`config.mk`:
```
export PLATFORM = asap7
export DESIGN_NAME = bcd_time_counter
export DESIGN_NICKNAME = d
export VERILOG_FILES = /design/src/rtl/bcd_time_counter.sv
export SDC_FILE = /design/constraint.sdc
export NUM_CORES = 1
export LEC_CHECK = 0
export BUFFER_PORTS_ARGS = -buffer_cell BUFx2_ASAP7_75t_R
export CAP_MARGIN = 20
export CORE_MARGIN = 0.5
export CORE_UTILIZATION = 61
export CORNER = WC
export CTS_CLUSTER_DIAMETER = 50
export DETAILED_ROUTE_END_ITERATION = 12
export PLACE_DENSITY = 0.9
export RECOVER_POWER = 50
export SLEW_MARGIN = 20
export SYNTH_ARGS = -nofsm -noshare
export SYNTH_HDL_FRONTEND = slang
export SYNTH_SLANG_ARGS = --single-unit
export TNS_END_PERCENT = 1
```
`constraint.sdc`:
```
# times in ps, capacitances in fF
create_clock -name clk -period 860 [get_ports clk]
set_input_delay 43 -clock clk [delete_from_list [all_inputs] [get_ports clk]]
set_output_delay 43 -clock clk [all_outputs]
set_load 1 [all_outputs]
```
`src/rtl/bcd_time_counter.sv`:
```
// Packed-BCD hh:mm:ss.cc timekeeper with prescaler, run/stop, clear and validated load.
// Optional ALARM_EN adds an alarm register and an alarm_hit pulse on matching increments.
module bcd_time_counter #(
  parameter int unsigned CLK_HZ  = 50000000,
  parameter int unsigned TICK_HZ = 100
) (
  input  logic        clk,
  input  logic        reset,
  input  logic        run,
  input  logic        clear,
  input  logic        load,
  input  logic [31:0] set_value,
`ifdef ALARM_EN
  input  logic        alarm_set,
  output logic        alarm_hit,
`endif
  output logic [31:0] display,
  output logic        tick,
  output logic        day_wrap,
  output logic        load_err
);

  localparam int unsigned DIV = CLK_HZ / TICK_HZ;
  localparam int unsigned PW  = (DIV > 2) ? $clog2(DIV) : 1;
  localparam logic [PW-1:0] PresLast = PW'(DIV - 1);

  if (DIV < 2 || (CLK_HZ % TICK_HZ) != 0) begin : g_bad_div
    $error("bcd_time_counter: CLK_HZ/TICK_HZ must be an integer >= 2");
  end

  // Upper limit of each of the six low digits, centisecond units upward.
  function automatic logic [3:0] digit_max(input int idx);
    return (idx == 3 || idx == 5) ? 4'd5 : 4'd9;
  endfunction

  // A time word is loadable only if it is a reachable display value.
  function automatic logic valid_time(input logic [31:0] v);
    logic ok;
    ok = 1'b1;
    for (int i = 0; i < 8; i++) begin
      if (v[i*4 +: 4] > 4'd9) ok = 1'b0;
    end
    if (v[23:20] > 4'd5 || v[15:12] > 4'd5) ok = 1'b0;
    if (v[31:28] > 4'd2 || (v[31:28] == 4'd2 && v[27:24] > 4'd3)) ok = 1'b0;
    return ok;
  endfunction

  logic [PW-1:0] presc_q;
  logic [31:0]   display_q;
  logic          tick_q;
  logic          day_wrap_q;
  logic          load_err_q;
  logic [31:0]   inc_value;
  logic          inc_wrap;
  logic          value_ok;
  logic          presc_last;

  assign value_ok   = valid_time(set_value);
  assign presc_last = (presc_q == PresLast);

  // Ripple the +1 through the digit chain; hours wrap as a pair at 23.
  always_comb begin
    logic       carry;
    logic [3:0] nib;
    carry     = 1'b1;
    nib       = 4'd0;
    inc_value = display_q;
    inc_wrap  = 1'b0;
    for (int i = 0; i < 6; i++) begin
      nib = display_q[i*4 +: 4];
      if (carry) begin
        if (nib == digit_max(i)) begin
          inc_value[i*4 +: 4] = 4'd0;
        end else begin
          inc_value[i*4 +: 4] = nib + 4'd1;
          carry               = 1'b0;
        end
      end
    end
    if (carry) begin
      if (display_q[31:24] == 8'h23) begin
        inc_value[31:24] = 8'h00;
        inc_wrap         = 1'b1;
      end else if (display_q[27:24] == 4'd9) begin
        inc_value[27:24] = 4'd0;
        inc_value[31:28] = display_q[31:28] + 4'd1;
      end else begin
        inc_value[27:24] = display_q[27:24] + 4'd1;
      end
    end
  end

`ifdef ALARM_EN
  logic [31:0] alarm_q;
  logic        alarm_hit_q;
`endif

  always_ff @(posedge clk) begin
    if (reset) begin
      presc_q     <= '0;
      display_q   <= 32'h0;
      tick_q      <= 1'b0;
      day_wrap_q  <= 1'b0;
      load_err_q  <= 1'b0;
`ifdef ALARM_EN
      alarm_q     <= 32'h0;
      alarm_hit_q <= 1'b0;
`endif
    end else begin
      tick_q      <= 1'b0;
      day_wrap_q  <= 1'b0;
      load_err_q  <= 1'b0;
`ifdef ALARM_EN
      alarm_hit_q <= 1'b0;
`endif
      if (clear) begin
        display_q <= 32'h0;
        presc_q   <= '0;
      end else if (load) begin
        // A rejected load still consumes the edge: nothing advances.
        if (value_ok) begin
          display_q <= set_value;
          presc_q   <= '0;
        end else begin
          load_err_q <= 1'b1;
        end
      end else if (run) begin
        if (presc_last) begin
          presc_q    <= '0;
          display_q  <= inc_value;
          tick_q     <= 1'b1;
          day_wrap_q <= inc_wrap;
`ifdef ALARM_EN
          alarm_hit_q <= (inc_value == alarm_q);
`endif
        end else begin
          presc_q <= presc_q + 1'b1;
        end
      end
`ifdef ALARM_EN
      if (!clear && !load && alarm_set) begin
        if (value_ok) alarm_q    <= set_value;
        else          load_err_q <= 1'b1;
      end
`endif
    end
  end

  assign display  = display_q;
  assign tick     = tick_q;
  assign day_wrap = day_wrap_q;
  assign load_err = load_err_q;
`ifdef ALARM_EN
  assign alarm_hit = alarm_hit_q;
`endif

endmodule
```
**Word level (Yosys, flattened, before mapping)**

Cells that the tools add are included.

- Divide/modulo/power cells: 0
- Shift operators: 0
- $mul: 0
- Bitwise gates (word level): 4
- Add/sub/neg operators: 9
- Equality and inequality tests: 11
- Multiplexer cells: 47
- Order comparisons: 12
- Reductions and logical operators: 25

Operator list:

| cell | number |
|---|---|
| 2-to-1 mux 32 bit | 4 |
| 2-to-1 mux 19 bit | 4 |
| 2-to-1 mux 4 bit | 13 |
| adder 4 x 1 -> 4 bit, second input constant | 8 |
| > comparator 4 bit, second input constant | 8 |
| 2-to-1 mux 1 bit | 24 |
| AND reduction 4 bit | 6 |
| == test 4 bit, second input constant | 5 |
| adder 19 x 1 -> 19 bit, second input constant | 1 |
| == test 19 bit, second input constant | 1 |
| 2-to-1 mux 8 bit | 2 |
| nonzero test 2 bit | 8 |
| == test 4 x 3 -> 1 bit, second input constant | 2 |
| == test 8 x 6 -> 1 bit, second input constant | 1 |
| > comparator 4 x 2 -> 1 bit, second input constant | 2 |
| > comparator 4 x 3 -> 1 bit, second input constant | 2 |
| OR reduction 6 bit | 1 |
| AND reduction 5 bit | 1 |
| == test 4 x 2 -> 1 bit, second input constant | 1 |
| inverter 1 bit | 4 |
| OR reduction 4 bit | 1 |
| AND reduction 3 bit | 1 |
| nonzero test 3 bit | 1 |
| OR reduction 3 bit | 1 |
| other kinds (5) | 6 |

- Memories kept: 0
- Bits in registers: 54
- Latch bits: 0
- Logic and storage cells: 120
- Bits in writable memories: 0
- Bits in read-only memories: 0

**Longest topological paths before layout**

Gate-level depths: netlist of run 1.

- Depth in word-level cells: 13
- Gate-level depth with buffers: 9

**Worst setup path before layout of run 1**

OpenSTA, ideal clock, no wires.

- Path type: register to register
- Start point: register presc_q[4]
- End point: register presc_q[16]
- Setup slack: 267.6 ps
- Path buffers: 1
- Arrival time: 564.1 ps
- Period minus slack after synthesis: 592.4 ps
- Cell stages (with the launch flop): 8
- Path through: DFFHQNx1 OR5x1 OR5x1 OR5x1 BUFx2 OR5x1 XOR2x2 AND2x2

- Cells in the longest elaborated chain, start to end: 4
- Elaborated cells on any way between the ends: 5
- Classes of those cells: add/sub: 1; eq/ne: 1; mux: 3

Ends and longest elaborated chain:

| what | RTL line | text |
|---|---|---|
| from (decl) | 48 | `logic [PW-1:0] presc_q;` |
| from (signal assigned) | 137 | `presc_q <= presc_q + 1'b1;` |
| adder 19 x 1 -> 19 bit or == test 19 bit (tied branches) | 137, 59 |  |
| 2-to-1 mux 19 bit (*) | 128 | `if (presc_last) begin` |
| 2-to-1 mux 19 bit (*) | 127 | `end else if (run) begin` |
| 2-to-1 mux 19 bit (*) | 119 | `end else if (load) begin` |

Every way passes the cells marked *; elsewhere a longest branch is shown, timed or not. The select of a mux whose other input is x is not followed.
A chain may end at the register's enable or synchronous reset.

**Final worst setup path of run 1**

- Start point: input load
- End point: register display_q[28], in the netlist display[28]

- Cells in the longest elaborated chain, start to end: 2
- Elaborated cells on any way between the ends: 7
- Classes of those cells: eq/ne: 1; mux: 1; reduce/logical: 5

Ends and longest elaborated chain:

| what | RTL line | text |
|---|---|---|
| from (decl) | 11 | `input logic load,` |
| inequality test 2 x 1 -> 1 bit (no line), or another cell as far along | n/a |  |
| AND reduction 5 bit (no line) | n/a |  |
| to (signal assigned) | 122 | `display_q <= set_value;` |
| to (signal assigned) | 130 | `display_q <= inc_value;` |
| to (decl) | 49 | `logic [31:0] display_q;` |

Parallel ways exist; a longest one is shown, timed or not.

==> metrics.txt, run 1 <==
run status finished, violations left; violated checks max-slew violations; worst path buffer plus inverter count 2; length of the first detailed-routing pass in iterations 4; gr ovfl total 0; cell with the most instances after synthesis INVx1_ASAP7_75t_R; total power after layout about 0.10 mW; R2R setup slack 228 ps; average vias per placed instance roughly 7.6; most congested layer reported by global routing M2; Inserted Diodes 0; FP Rows 34; Detail Route Antenna Nets 0; later-pin clock latency in the skew report about 90 ps; unrepaired setup endpoints after global routing no; #FFs+latches synth between 50 and 60; relative slew slack -22.6%; highest ir drop seen on vdd roughly 0.8 mV; number of global-route vias before repair approximately 4300; Floorplan Core Area 86.3 um2; maximum number of pins on one net before global-route repair 34; Routed M4 length 132 um; Critical Path Max Stage Delay about 210 ps; Finish-stage setup viols 0; clock slew at reported path FFs slightly below 80 ps; Final Hold Violating Endpoints 0; count of input and output buffers between 70 and 80; final estimated routing congestion in global placement around 0.56; Worst Clk Skew ~9.9 ps; slew at the pin closest to its max-slew limit between 300 and 400 ps; number of maximum-capacitance constraint violations 0; Post-Synthesis Cells roughly 470; estimated wirelength of the detail-placed design ~840 um; vias post-DR approximately 4400; fraction of post-synthesis cell area in the top cell type by area around 29%; Critical Path AT between 800 and 900 ps; cell count of the worst hold path 3; DR iter-0 viols ~120; largest area contributor in the synthesized netlist DFFHQNx1_ASAP7_75t_R; area added between synthesis and finish 9.64%; DRC viols 0; Crit Path Class in -> reg; fraction of layout cells with a size suffix above 1 between 30% and 40%; number of top-level design ports roughly 70; Clock Sink Count 54; WL/cell between 1.5 and 2 um; routing usage on M3 about a quarter; die outline area approximately 110 um2; kind of start point of the critical path primary input; family with the most delay on the worst path simple AND/OR/NAND/NOR gates; routed length on M2 approximately 390 um; endpoint of the worst hold-timing path display[31]; crit path max fanout 33; total count of max-transition violations in the final report 34; CTS tree done; wire length after detailed routing ~1.1 mm; Seq/Total Area, Yosys approximately 29%; top area cells in the synthesized netlist DFFHQNx1_ASAP7_75t_R (29%), OA211x2_ASAP7_75t_R (6.4%), AO21x1_ASAP7_75t_R (6.2%); chip width between 10 and 15 um; TritonCTS buffer count 5; class of the tightest hold or removal check in -> reg; cell with the largest stage delay on the worst path INVx1_ASAP7_75t_R; global-route track usage on M4 between 2 and 3%; Pwr per Cell Area 1750 nW/um2; post-CTS setup repair buffer count 0; Primary FF master, synth DFFHQNx1_ASAP7_75t_R; final setup TNS 0 ps; net total in the final layout approximately 550; depth of the worst register-to-register path 6; per-instance average area after synthesis 0.115 um2; leakage power 798 nW; M3 WL post-DR around 560 um; Synth Net Count about 510; R2R Path Start presc_q[1]; quantity of gates resized following cts 0; CP cell instances BUFx2 > INVx1 > NAND2x1 > OR4x1 > OR5x1 > AO221x1 > OA211x2; required time reported for the critical path endpoint about 950 ps; clock tree root buffer cell BUFx2_ASAP7_75t_R; Yosys cell types 28; achievable frequency around 1400 MHz; combined area of all synthesized cells 54.6 um2; first-pass GRT wire length 1.87 mm; worst-case clock buffer depth 2; M2 GRT Util 30.0%; floorplan die height 10.5 um; HP Start set_value[31]; Yosys Warn Count 1; H-tree depth 2; share of the clock period used by the worst path between 80% and 90%; initial cell density of the core a little over three fifths; Crit Reg-Reg Endpoint presc_q[16]; leading cell types by count after synthesis INVx1_ASAP7_75t_R (58), DFFHQNx1_ASAP7_75t_R (54), BUFx2_ASAP7_75t_R (40), AO21x1_ASAP7_75t_R (39), OA21x2_ASAP7_75t_R (33); Final min period 730 ps; kind of capture point of the worst setup path flip-flop; share of synthesized registers carrying an async set or reset 0%; GRT Resource Usage Total ~13%
[area by class of cell]
| cell class | count | area [um2] |
|---|---|---|
| Sequential cell | 54 | 15.7 |
| Clock buffer | 7 | 0.875 |
| Inverter | 58 | 2.54 |
| Timing Repair Buffer | 76 | 5.54 |
| Multi-Input combinational cell | 320 | 33.1 |
| Clock inverter | 1 | 0.0729 |
| Tap cell | 68 | 1.98 |
| Fill cell | 467 | 26.4 |
[cell usage in the layout (no fill, tap or decap)]
cell,netlist,layout
OA31x2_ASAP7_75t_R,3,3
OR3x1_ASAP7_75t_R,23,23
AOI221x1_ASAP7_75t_R,1,1
OR4x1_ASAP7_75t_R,28,28
AOI21x1_ASAP7_75t_R,9,9
INVx3_ASAP7_75t_R,0,1
AO32x1_ASAP7_75t_R,5,5
OA211x2_ASAP7_75t_R,30,30
XNOR2x2_ASAP7_75t_R,3,3
AO22x1_ASAP7_75t_R,1,1
AND3x1_ASAP7_75t_R,25,25
OR5x1_ASAP7_75t_R,11,11
DFFHQNx1_ASAP7_75t_R,54,54
OAI21x1_ASAP7_75t_R,15,15
NAND2x1_ASAP7_75t_R,25,25
XOR2x2_ASAP7_75t_R,7,7
INVx1_ASAP7_75t_R,58,58
OA21x2_ASAP7_75t_R,33,33
NOR3x1_ASAP7_75t_R,1,1
AO221x1_ASAP7_75t_R,4,4
BUFx2_ASAP7_75t_R,40,82
AO21x1_ASAP7_75t_R,39,39
OR2x2_ASAP7_75t_R,12,12
AND2x2_ASAP7_75t_R,15,15
AOI211x1_ASAP7_75t_R,5,5
NOR2x1_ASAP7_75t_R,20,20
AOI22x1_ASAP7_75t_R,2,2
BUFx24_ASAP7_75t_R,0,1
AND4x1_ASAP7_75t_R,3,3
[power breakdown]
group / switching [mW] / internal (mW) / leakage (nW) / total [mW]
Combinational: 0.00637 / 0.00494 / 646 / 0.0120
Clock: 0.0188 / 0.0152 / 16.6 / 0.0340
Sequential: 0.0000822 / 0.0583 / 135 / 0.0585
Total: 0.0253 / 0.0784 / 798 / 0.104
[worst max path at each step]
stage                    start     endpoint  slack (ps)  depth (start not counted)
floorplan           presc_q[4]  presc_q[16]         268                          7
global placement          load  display[28]         176                          7
detailed placement        load  display[28]         164                          7
CTS                 presc_q[1]  presc_q[16]         232                          6
global route              load  display[28]         127                          7
finish                    load  display[28]         130                          7
[cell families (layout without fill, tap and decap cells)]
group	Yosys count	count (layout)	share of synthesized area (%)
AOI/OAI and AO/OA	147	147	30.0
xor gates and xnor gates	10	10	2.94
buffers and inverters	100	142	10.5
DFF	54	54	28.8
and+or+nand+nor	163	163	27.7
[through the flow]
step,cells,hold WS (ps),cell area [um2],setup slack [ps],util (%)
after floorplan,474,73.0,54.6,268,-
after global placement,574,102,58.8,176,68.2
after detailed placement,574,106,58.8,164,68.2
after CTS,584,3.63,59.9,232,69.4
after global routing,584,1.31,59.9,127,69.4
final,584,4.89,59.9,130,69.4
[repair_timing]
item	in CTS	in global routing
hold buffers	2	0
endpoints found under the setup margin	0	0
hold endpoints to repair	2	0
[sequential cells by signal (all words and copies together), names as in the netlist]
register  cells
display      32
day_wrap      1
presc_q      19
tick          1
load_err      1
[tightest hold or removal path, cell delays in order]
cell and delay [ps]:
BUFx2_ASAP7_75t_R 27, AO32x1_ASAP7_75t_R 29, AO21x1_ASAP7_75t_R 29
[routing by layer]
layer	vias to the layer above	share of wire [%]
M1	1755	-
M2	2266	35
M3	353	50
M4	46	12
M5	0	2.3
M6	0	0
M7	-	0
Note: power is estimated with default switching activity, not from simulation.
==> inputs of run 2 (changes only) <==
CORE_UTILIZATION = 57   (was 61)
PLACE_DENSITY = 0.85   (was 0.9)
clock period = 760 ps   (was 860 ps; I/O delays follow)
==> metrics.txt, run 2 (synthesis gave the netlist of run 1 again) <==
GRT Resource Usage Total 12.5% (-0.37 points); net switching fraction of the power 27.8% (+3.6 points); chip width 10.8 um (+3.1%); commonest non-fill, non-tap cell in the layout BUFx2_ASAP7_75t_R; minimum hold slack 3.36 ps (-1.54 ps); kind of capture point of the worst setup path flip-flop; cell count of the worst hold path 4 (+1); flip-flop count of the largest register, all copies and words added 32 (unchanged); cell with the largest stage delay on the worst path OR5x1_ASAP7_75t_R; DR iter-0 viols 122 (+6.1%); Crit Reg-Reg Endpoint presc_q[16]; clock slew at reported path FFs 85 ps (+7 ps); relative slew slack 35.8% (+58 points); floorplan die height 10.8 um (+3.1%); required time reported for the critical path endpoint 835 ps (-114 ps); first-pass GRT wire length 1.87 mm (-0.37%); Inserted Diodes 0 (unchanged); Critical Path Max Stage Delay 122 ps (-89 ps); crit path max fanout 9 (-73%); Logic pwr share 12.9% (+1.5 points); TritonCTS buffer count 5 (unchanged); hold buffer count at CTS 12 (+10); later-pin clock latency in the skew report 93 ps (+3 ps); quantity of gates resized following cts 0 (unchanged); initial cell density of the core 57.8% (-5.5 points); Detail Route Antenna Nets 0 (unchanged); CP cell instances OR5x1 > OR5x1 > OR5x1 > OR5x1 > XOR2x2 > AND2x2; run status finished, final reports clean; number of top-level design ports 72 (unchanged); unrepaired setup endpoints after global routing no; WL/cell 1.90 um (-0.20%); Finish-stage setup viols 0 (unchanged); average vias per placed instance 7.55 (-0.24%); length of the first detailed-routing pass in iterations 4 (unchanged); Worst Clk Skew 11.7 ps (+1.82 ps); wire length after detailed routing 1.15 mm (+3.1%); DRC viols 0 (unchanged); final setup TNS 0 ps (unchanged); share of total power in sequential cells 59.2% (+3.2 points); number of global-route vias before repair 4207 (-1.0%); family with the most delay on the worst path simple AND/OR/NAND/NOR gates; area added between synthesis and finish 11.9%; share of the clock period used by the worst path a little over 80%; slew at the pin closest to its max-slew limit 206 ps (-187 ps); kind of start point of the critical path flip-flop; Final Hold Violating Endpoints 0 (unchanged); Placed Instances 582 (+1.4%); count of input and output buffers 71 (unchanged); maximum number of pins on one net before global-route repair 49 (+44%); depth of the worst register-to-register path 6 (unchanged); estimated wirelength of the detail-placed design 850 um (+1.0%); R2R setup slack 132 ps (-96 ps); H-tree depth 2 (unchanged); Crit Path Class reg -> reg; vias post-DR 4553 (+3.0%); fraction of layout cells with a size suffix above 1 38.0% (+1.8 points); gr ovfl total 0 (unchanged); Clock Sink Count 54 (unchanged); Floorplan Core Area 94.5 um2 (+9.5%); Final min period 628 ps; HP Start set_value[5]; Pwr per Cell Area 1830 nW/um2 (+5.1%); R2R Path Start presc_q[2]; CTS tree done; non-filler cells, final 603 (+3.3%); Critical Path AT 703 ps (-115 ps); total count of max-transition violations in the final report 0 (-100%); die outline area 116 um2 (+6.3%); achievable frequency between 1500 and 2000 MHz; FP Rows 36 (+5.9%); total power after layout 0.112 mW (+7.2%); worst-case clock buffer depth 2 (unchanged); net total in the final layout 567 (+2.7%); final estimated routing congestion in global placement 0.567 (+1.2%); final standard cell utilization of the core 64.6% (-4.8 points); clock tree root buffer cell BUFx2_ASAP7_75t_R; highest-count cells in the layout ignoring fill and taps BUFx2_ASAP7_75t_R (94), INVx1_ASAP7_75t_R (58), DFFHQNx1_ASAP7_75t_R (54); number of maximum-capacitance constraint violations 0 (unchanged); worst path buffer plus inverter count 0 (-2); leakage power 811 nW (+1.6%); class of the tightest hold or removal check in -> reg; most frequent CP cell OR5x1_ASAP7_75t_R; net load switching power 0.0312 mW (+23%); clock power share 27.9% (-4.6 points); endpoint of the worst hold-timing path display[5]; Power Internal 0.0801 mW (+2.1%); highest ir drop seen on vdd 0.778 mV (-5.7%); post-CTS setup repair buffer count 0 (unchanged)
[run 2: cell type report]
type,instances,area [um2]
tap,72,2.10
clock buffer,5,0.365
sequential,54,15.7
inverter,58,2.54
fill,515,33.4
clock inverter,3,0.496
timing repair buffer,91,6.72
multi-input combinational,320,33.1
[run 2: power groups by stage]
stage	clock, mW	combinational [mW]	sequential, mW
2_1_floorplan	0	0.00903	0.0689
3_3_place_gp	0	0.0132	0.0689
3_5_place_dp	0	0.0136	0.0689
4_1_cts	0.0314	0.0144	0.0663
5_1_grt	0.0328	0.0150	0.0664
6_report	0.0312	0.0145	0.0663
[run 2: worst max-delay path by stage]
stage	endpoint	cells after the start	slack [ps]	from
final	presc_q[16]	6	132	presc_q[2]
after floorplan	presc_q[16]	7	168	presc_q[4]
after detailed placement	presc_q[16]	6	148	presc_q[4]
after CTS	presc_q[16]	6	137	presc_q[2]
after global routing	display[28]	6	125	presc_q[2]
after global placement	presc_q[16]	6	156	presc_q[4]
[run 2: per-stage QoR]
stage,area [um2],setup slack (ps)
2_1_floorplan,54.6,168
3_3_place_gp,59.1,156
3_5_place_dp,59.3,148
4_1_cts,61.1,137
5_1_grt,61.1,125
6_report,61.1,132
[run 2: routing by layer]
metal / vias up / share of wire [%] / GRT usage, % / wire length [um]
M1: 1785 / - / - / -
M2: 2386 / 36 / 29.2 / 413
M3: 333 / 50 / 25.8 / 573
M6: 0 / 0 / 0 / 0
M5: 0 / 2.2 / 2.29 / 25
M4: 49 / 12 / 3.11 / 136
M7: - / 0 / 0 / 0
[run 2: worst min-delay path: stages]
cell                  delay (ps)
BUFx2_ASAP7_75t_R             25
INVx1_ASAP7_75t_R             13
AOI211x1_ASAP7_75t_R          21
OA21x2_ASAP7_75t_R            35
==> inputs of run 3 (changes only) <==
ABC_AREA = 1   (was unset)
CORE_UTILIZATION = 53   (was 57)
PLACE_DENSITY = 0.82   (was 0.85)
clock period = 570 ps   (was 760 ps; I/O delays follow)
==> metrics.txt, run 3 <==
run status finished, final reports clean; vias post-DR 4614 (+1.3%); per-instance average area after synthesis 0.120 um2 (+4.0%); kind of start point of the critical path flip-flop; Clock Sink Count 54 (unchanged); Post-Place Worst Slack 76.8 ps (-71.5 ps); number of top-level design ports 72 (unchanged); PnR worst setup slack 56.0 ps (-76.1 ps); relative slew slack 26.9% (-8.9 points); Final Hold Violating Endpoints 0 (unchanged); net total in the final layout 632 (+11%); wire length after detailed routing 1.22 mm (+6.3%); estimated wirelength of the detail-placed design 961 um (+13%); Critical Path AT 577 ps (-126 ps); cell with the largest stage delay on the worst path DFFHQNx1_ASAP7_75t_R; later-pin clock latency in the skew report 87 ps (-6 ps); Worst Clk Skew 7.48 ps (-4.26 ps); maximum number of pins on one net before global-route repair 38 (-22%); total count of max-transition violations in the final report 0 (unchanged); length of the first detailed-routing pass in iterations 3 (-1); DR iter-0 viols 51 (-58%); Detail Route Antenna Nets 0 (unchanged); routed length on M2 453 um (+9.7%); kind of capture point of the worst setup path flip-flop; first-pass GRT wire length 2.00 mm (+7.1%); Floorplan Core Area 117 um2 (+23%); M3 WL post-DR 646 um (+13%); Routed M4 length 96 um (-29%); Post-Synthesis Cells 523 (+10%); FP Rows 40 (+11%); chip width 11.9 um (+10%); slew at the pin closest to its max-slew limit 234 ps (+28.5 ps); leading cell types by count after synthesis INVx1_ASAP7_75t_R (62), AOI21x1_ASAP7_75t_R (56), DFFHQNx1_ASAP7_75t_R (54), NAND2x1_ASAP7_75t_R (49), NOR2x1_ASAP7_75t_R (47); number of global-route vias before repair 4495 (+6.8%); number of maximum-capacitance constraint violations 0 (unchanged); CTS tree done; share of synthesized registers carrying an async set or reset 0% (unchanged); share of the clock period used by the worst path 90.2% (+7.6 points); achievable frequency 1950 MHz (+22%); final setup TNS 0 ps (unchanged); Pwr per Cell Area 2410 nW/um2 (+32%); Yosys cell types 31 (+11%); initial cell density of the core 53.7% (-4.1 points); TritonCTS buffer count 5 (unchanged); leakage power 818 nW (+0.84%); Primary FF master, synth DFFHQNx1_ASAP7_75t_R; highest ir drop seen on vdd 1.60 mV (+110%); Critical Path Max Stage Delay 108 ps (-13 ps); worst-case clock buffer depth 2 (unchanged); commonest non-fill, non-tap cell in the layout BUFx2_ASAP7_75t_R; Finish-stage setup viols 0 (unchanged); CP cell instances INVx1 > NAND2x1 > NOR2x1 > NAND2x1 > NOR2x1 > AOI21x1 > INVx2 > OAI21x1 > BUFx6f > OAI21x1 > AOI21x1; gr ovfl total 0 (unchanged); final estimated routing congestion in global placement 0.562 (-0.85%); H-tree depth 2 (unchanged); Inserted Diodes 0 (unchanged); clock tree root buffer cell BUFx4_ASAP7_75t_R; Yosys Warn Count 1 (unchanged); largest area contributor in the synthesized netlist DFFHQNx1_ASAP7_75t_R; die outline area 141 um2 (+21%); fraction of post-synthesis cell area in the top cell type by area 25.1% (-3.7 points); quantity of gates resized following cts 0 (unchanged); top area cells in the synthesized netlist DFFHQNx1_ASAP7_75t_R (25%), AOI21x1_ASAP7_75t_R (10%), NAND3x1_ASAP7_75t_R (10%); Synth Net Count 560 (+9.6%); #FFs+latches synth 54 (unchanged); required time reported for the critical path endpoint 633 ps (-202 ps); class of the tightest hold or removal check in -> reg; Seq/Total Area, Yosys 25.1% (-3.7 points); average vias per placed instance 6.83 (-9.6%); clock slew at reported path FFs 47 ps (-38 ps); Crit Path Class reg -> reg; Final min period 514 ps (-114 ps); count of input and output buffers 71 (unchanged); minimum hold slack 3.82 ps (+0.463 ps); WL/cell 1.80 um (-5.2%); floorplan die height 11.9 um (+10%); area added between synthesis and finish 12.6%; fraction of layout cells with a size suffix above 1 27.3% (-11 points); cell with the most instances after synthesis INVx1_ASAP7_75t_R; DRC viols 0 (unchanged); flip-flop count of the largest register, all copies and words added 32 (unchanged); final design area excluding fillers 70.6 um2 (+16%); GRT Resource Usage Total 11.0% (-1.5 points); highest-count cells in the layout ignoring fill and taps BUFx2_ASAP7_75t_R (80), INVx1_ASAP7_75t_R (67), AOI21x1_ASAP7_75t_R (56); unrepaired setup endpoints after global routing no; dpl cell area 69.3 um2 (+17%); crit path max fanout 14 (+5); combined area of all synthesized cells 62.6 um2 (+15%)
==> run 3: cell count changes after synthesis, sizes merged, moves of 26 or more <==
cell   delta
NAND2    +26
NAND3    +40
AOI21    +47
OR4      -26
OA21     -27
OAI21    +28
NOR2     +28
OA211    -29
==> run 3: power breakdown <==
part	total [mW]	switching, mW	internal [mW]
registers	0.0889	0.000569	0.0882
clock network	0.0501	0.0280	0.0221
logic	0.0313	0.0192	0.0114
total	0.170	0.0478	0.122
==> run 3: cells by family (layout without fill, tap and decap cells) <==
family / count (synthesis) / count (layout) / synth area share (%)
DFF: 54 / 54 / 25.1
AOI/OAI and AO/OA: 150 / 150 / 27.1
and+or+nand+nor: 201 / 201 / 34.0
buffers and inverters: 99 / 172 / 8.87
xor gates and xnor gates: 19 / 19 / 4.86
==> run 3: layout make-up <==
cell class                 count  area (um2)
fill                         629        46.1
clock buffer                   8       0.904
tap                           80        2.33
multi-input combinational    370        41.3
timing repair buffer          87        6.78
sequential                    54        15.7
inverter                      77        3.51
==> run 3: layer usage <==
metal / vias to the layer above / GRT usage, % / part of all wire, %
M3: 253 / 24.1 / 53
M2: 2454 / 25.0 / 37
M7: - / 0 / 0
M4: 44 / 2.01 / 7.9
M1: 1863 / - / -
M5: 0 / 1.65 / 1.9
M6: 0 / 0 / 0
==> run 3: worst paths after layout <==
check / slack (ps) / cells past startpoint / from / end
worst max-delay path: 56 / 11 / presc_q[15] / display[19]
worst min-delay path: 4 / 4 / run / presc_q[16]
worst max register to register: 56 / 11 / presc_q[15] / display[19]
worst min register to register: 78 / 1 / display[2] / display[2]
==> run 3: critical path: cells and delay by family, from the launching register on <==
family                 cells  cell delay (ps)
buffers and inverters      3              137
DFF                        1              108
AOI/OAI and AO/OA          4              149
and+or+nand+nor            4               93
==> run 3: through the flow <==
| stage | total power [mW] | util [%] | instances |
|---|---|---|---|
| 2_1_floorplan | 0.116 | - | 523 |
| 3_3_place_gp | 0.123 | 59.4 | 663 |
| 3_5_place_dp | 0.123 | 59.4 | 663 |
| 4_1_cts | 0.170 | 60.2 | 671 |
| 5_1_grt | 0.175 | 60.5 | 676 |
| 6_report | 0.170 | 60.5 | 676 |
==> run 3: timing repair <==
item / 4_1_cts / 5_1_grt
hold buffers: 0 / 2
hold endpoints to repair: 0 / 2
endpoints found under the setup margin: 0 / 0
setup buffers: 0 / 0
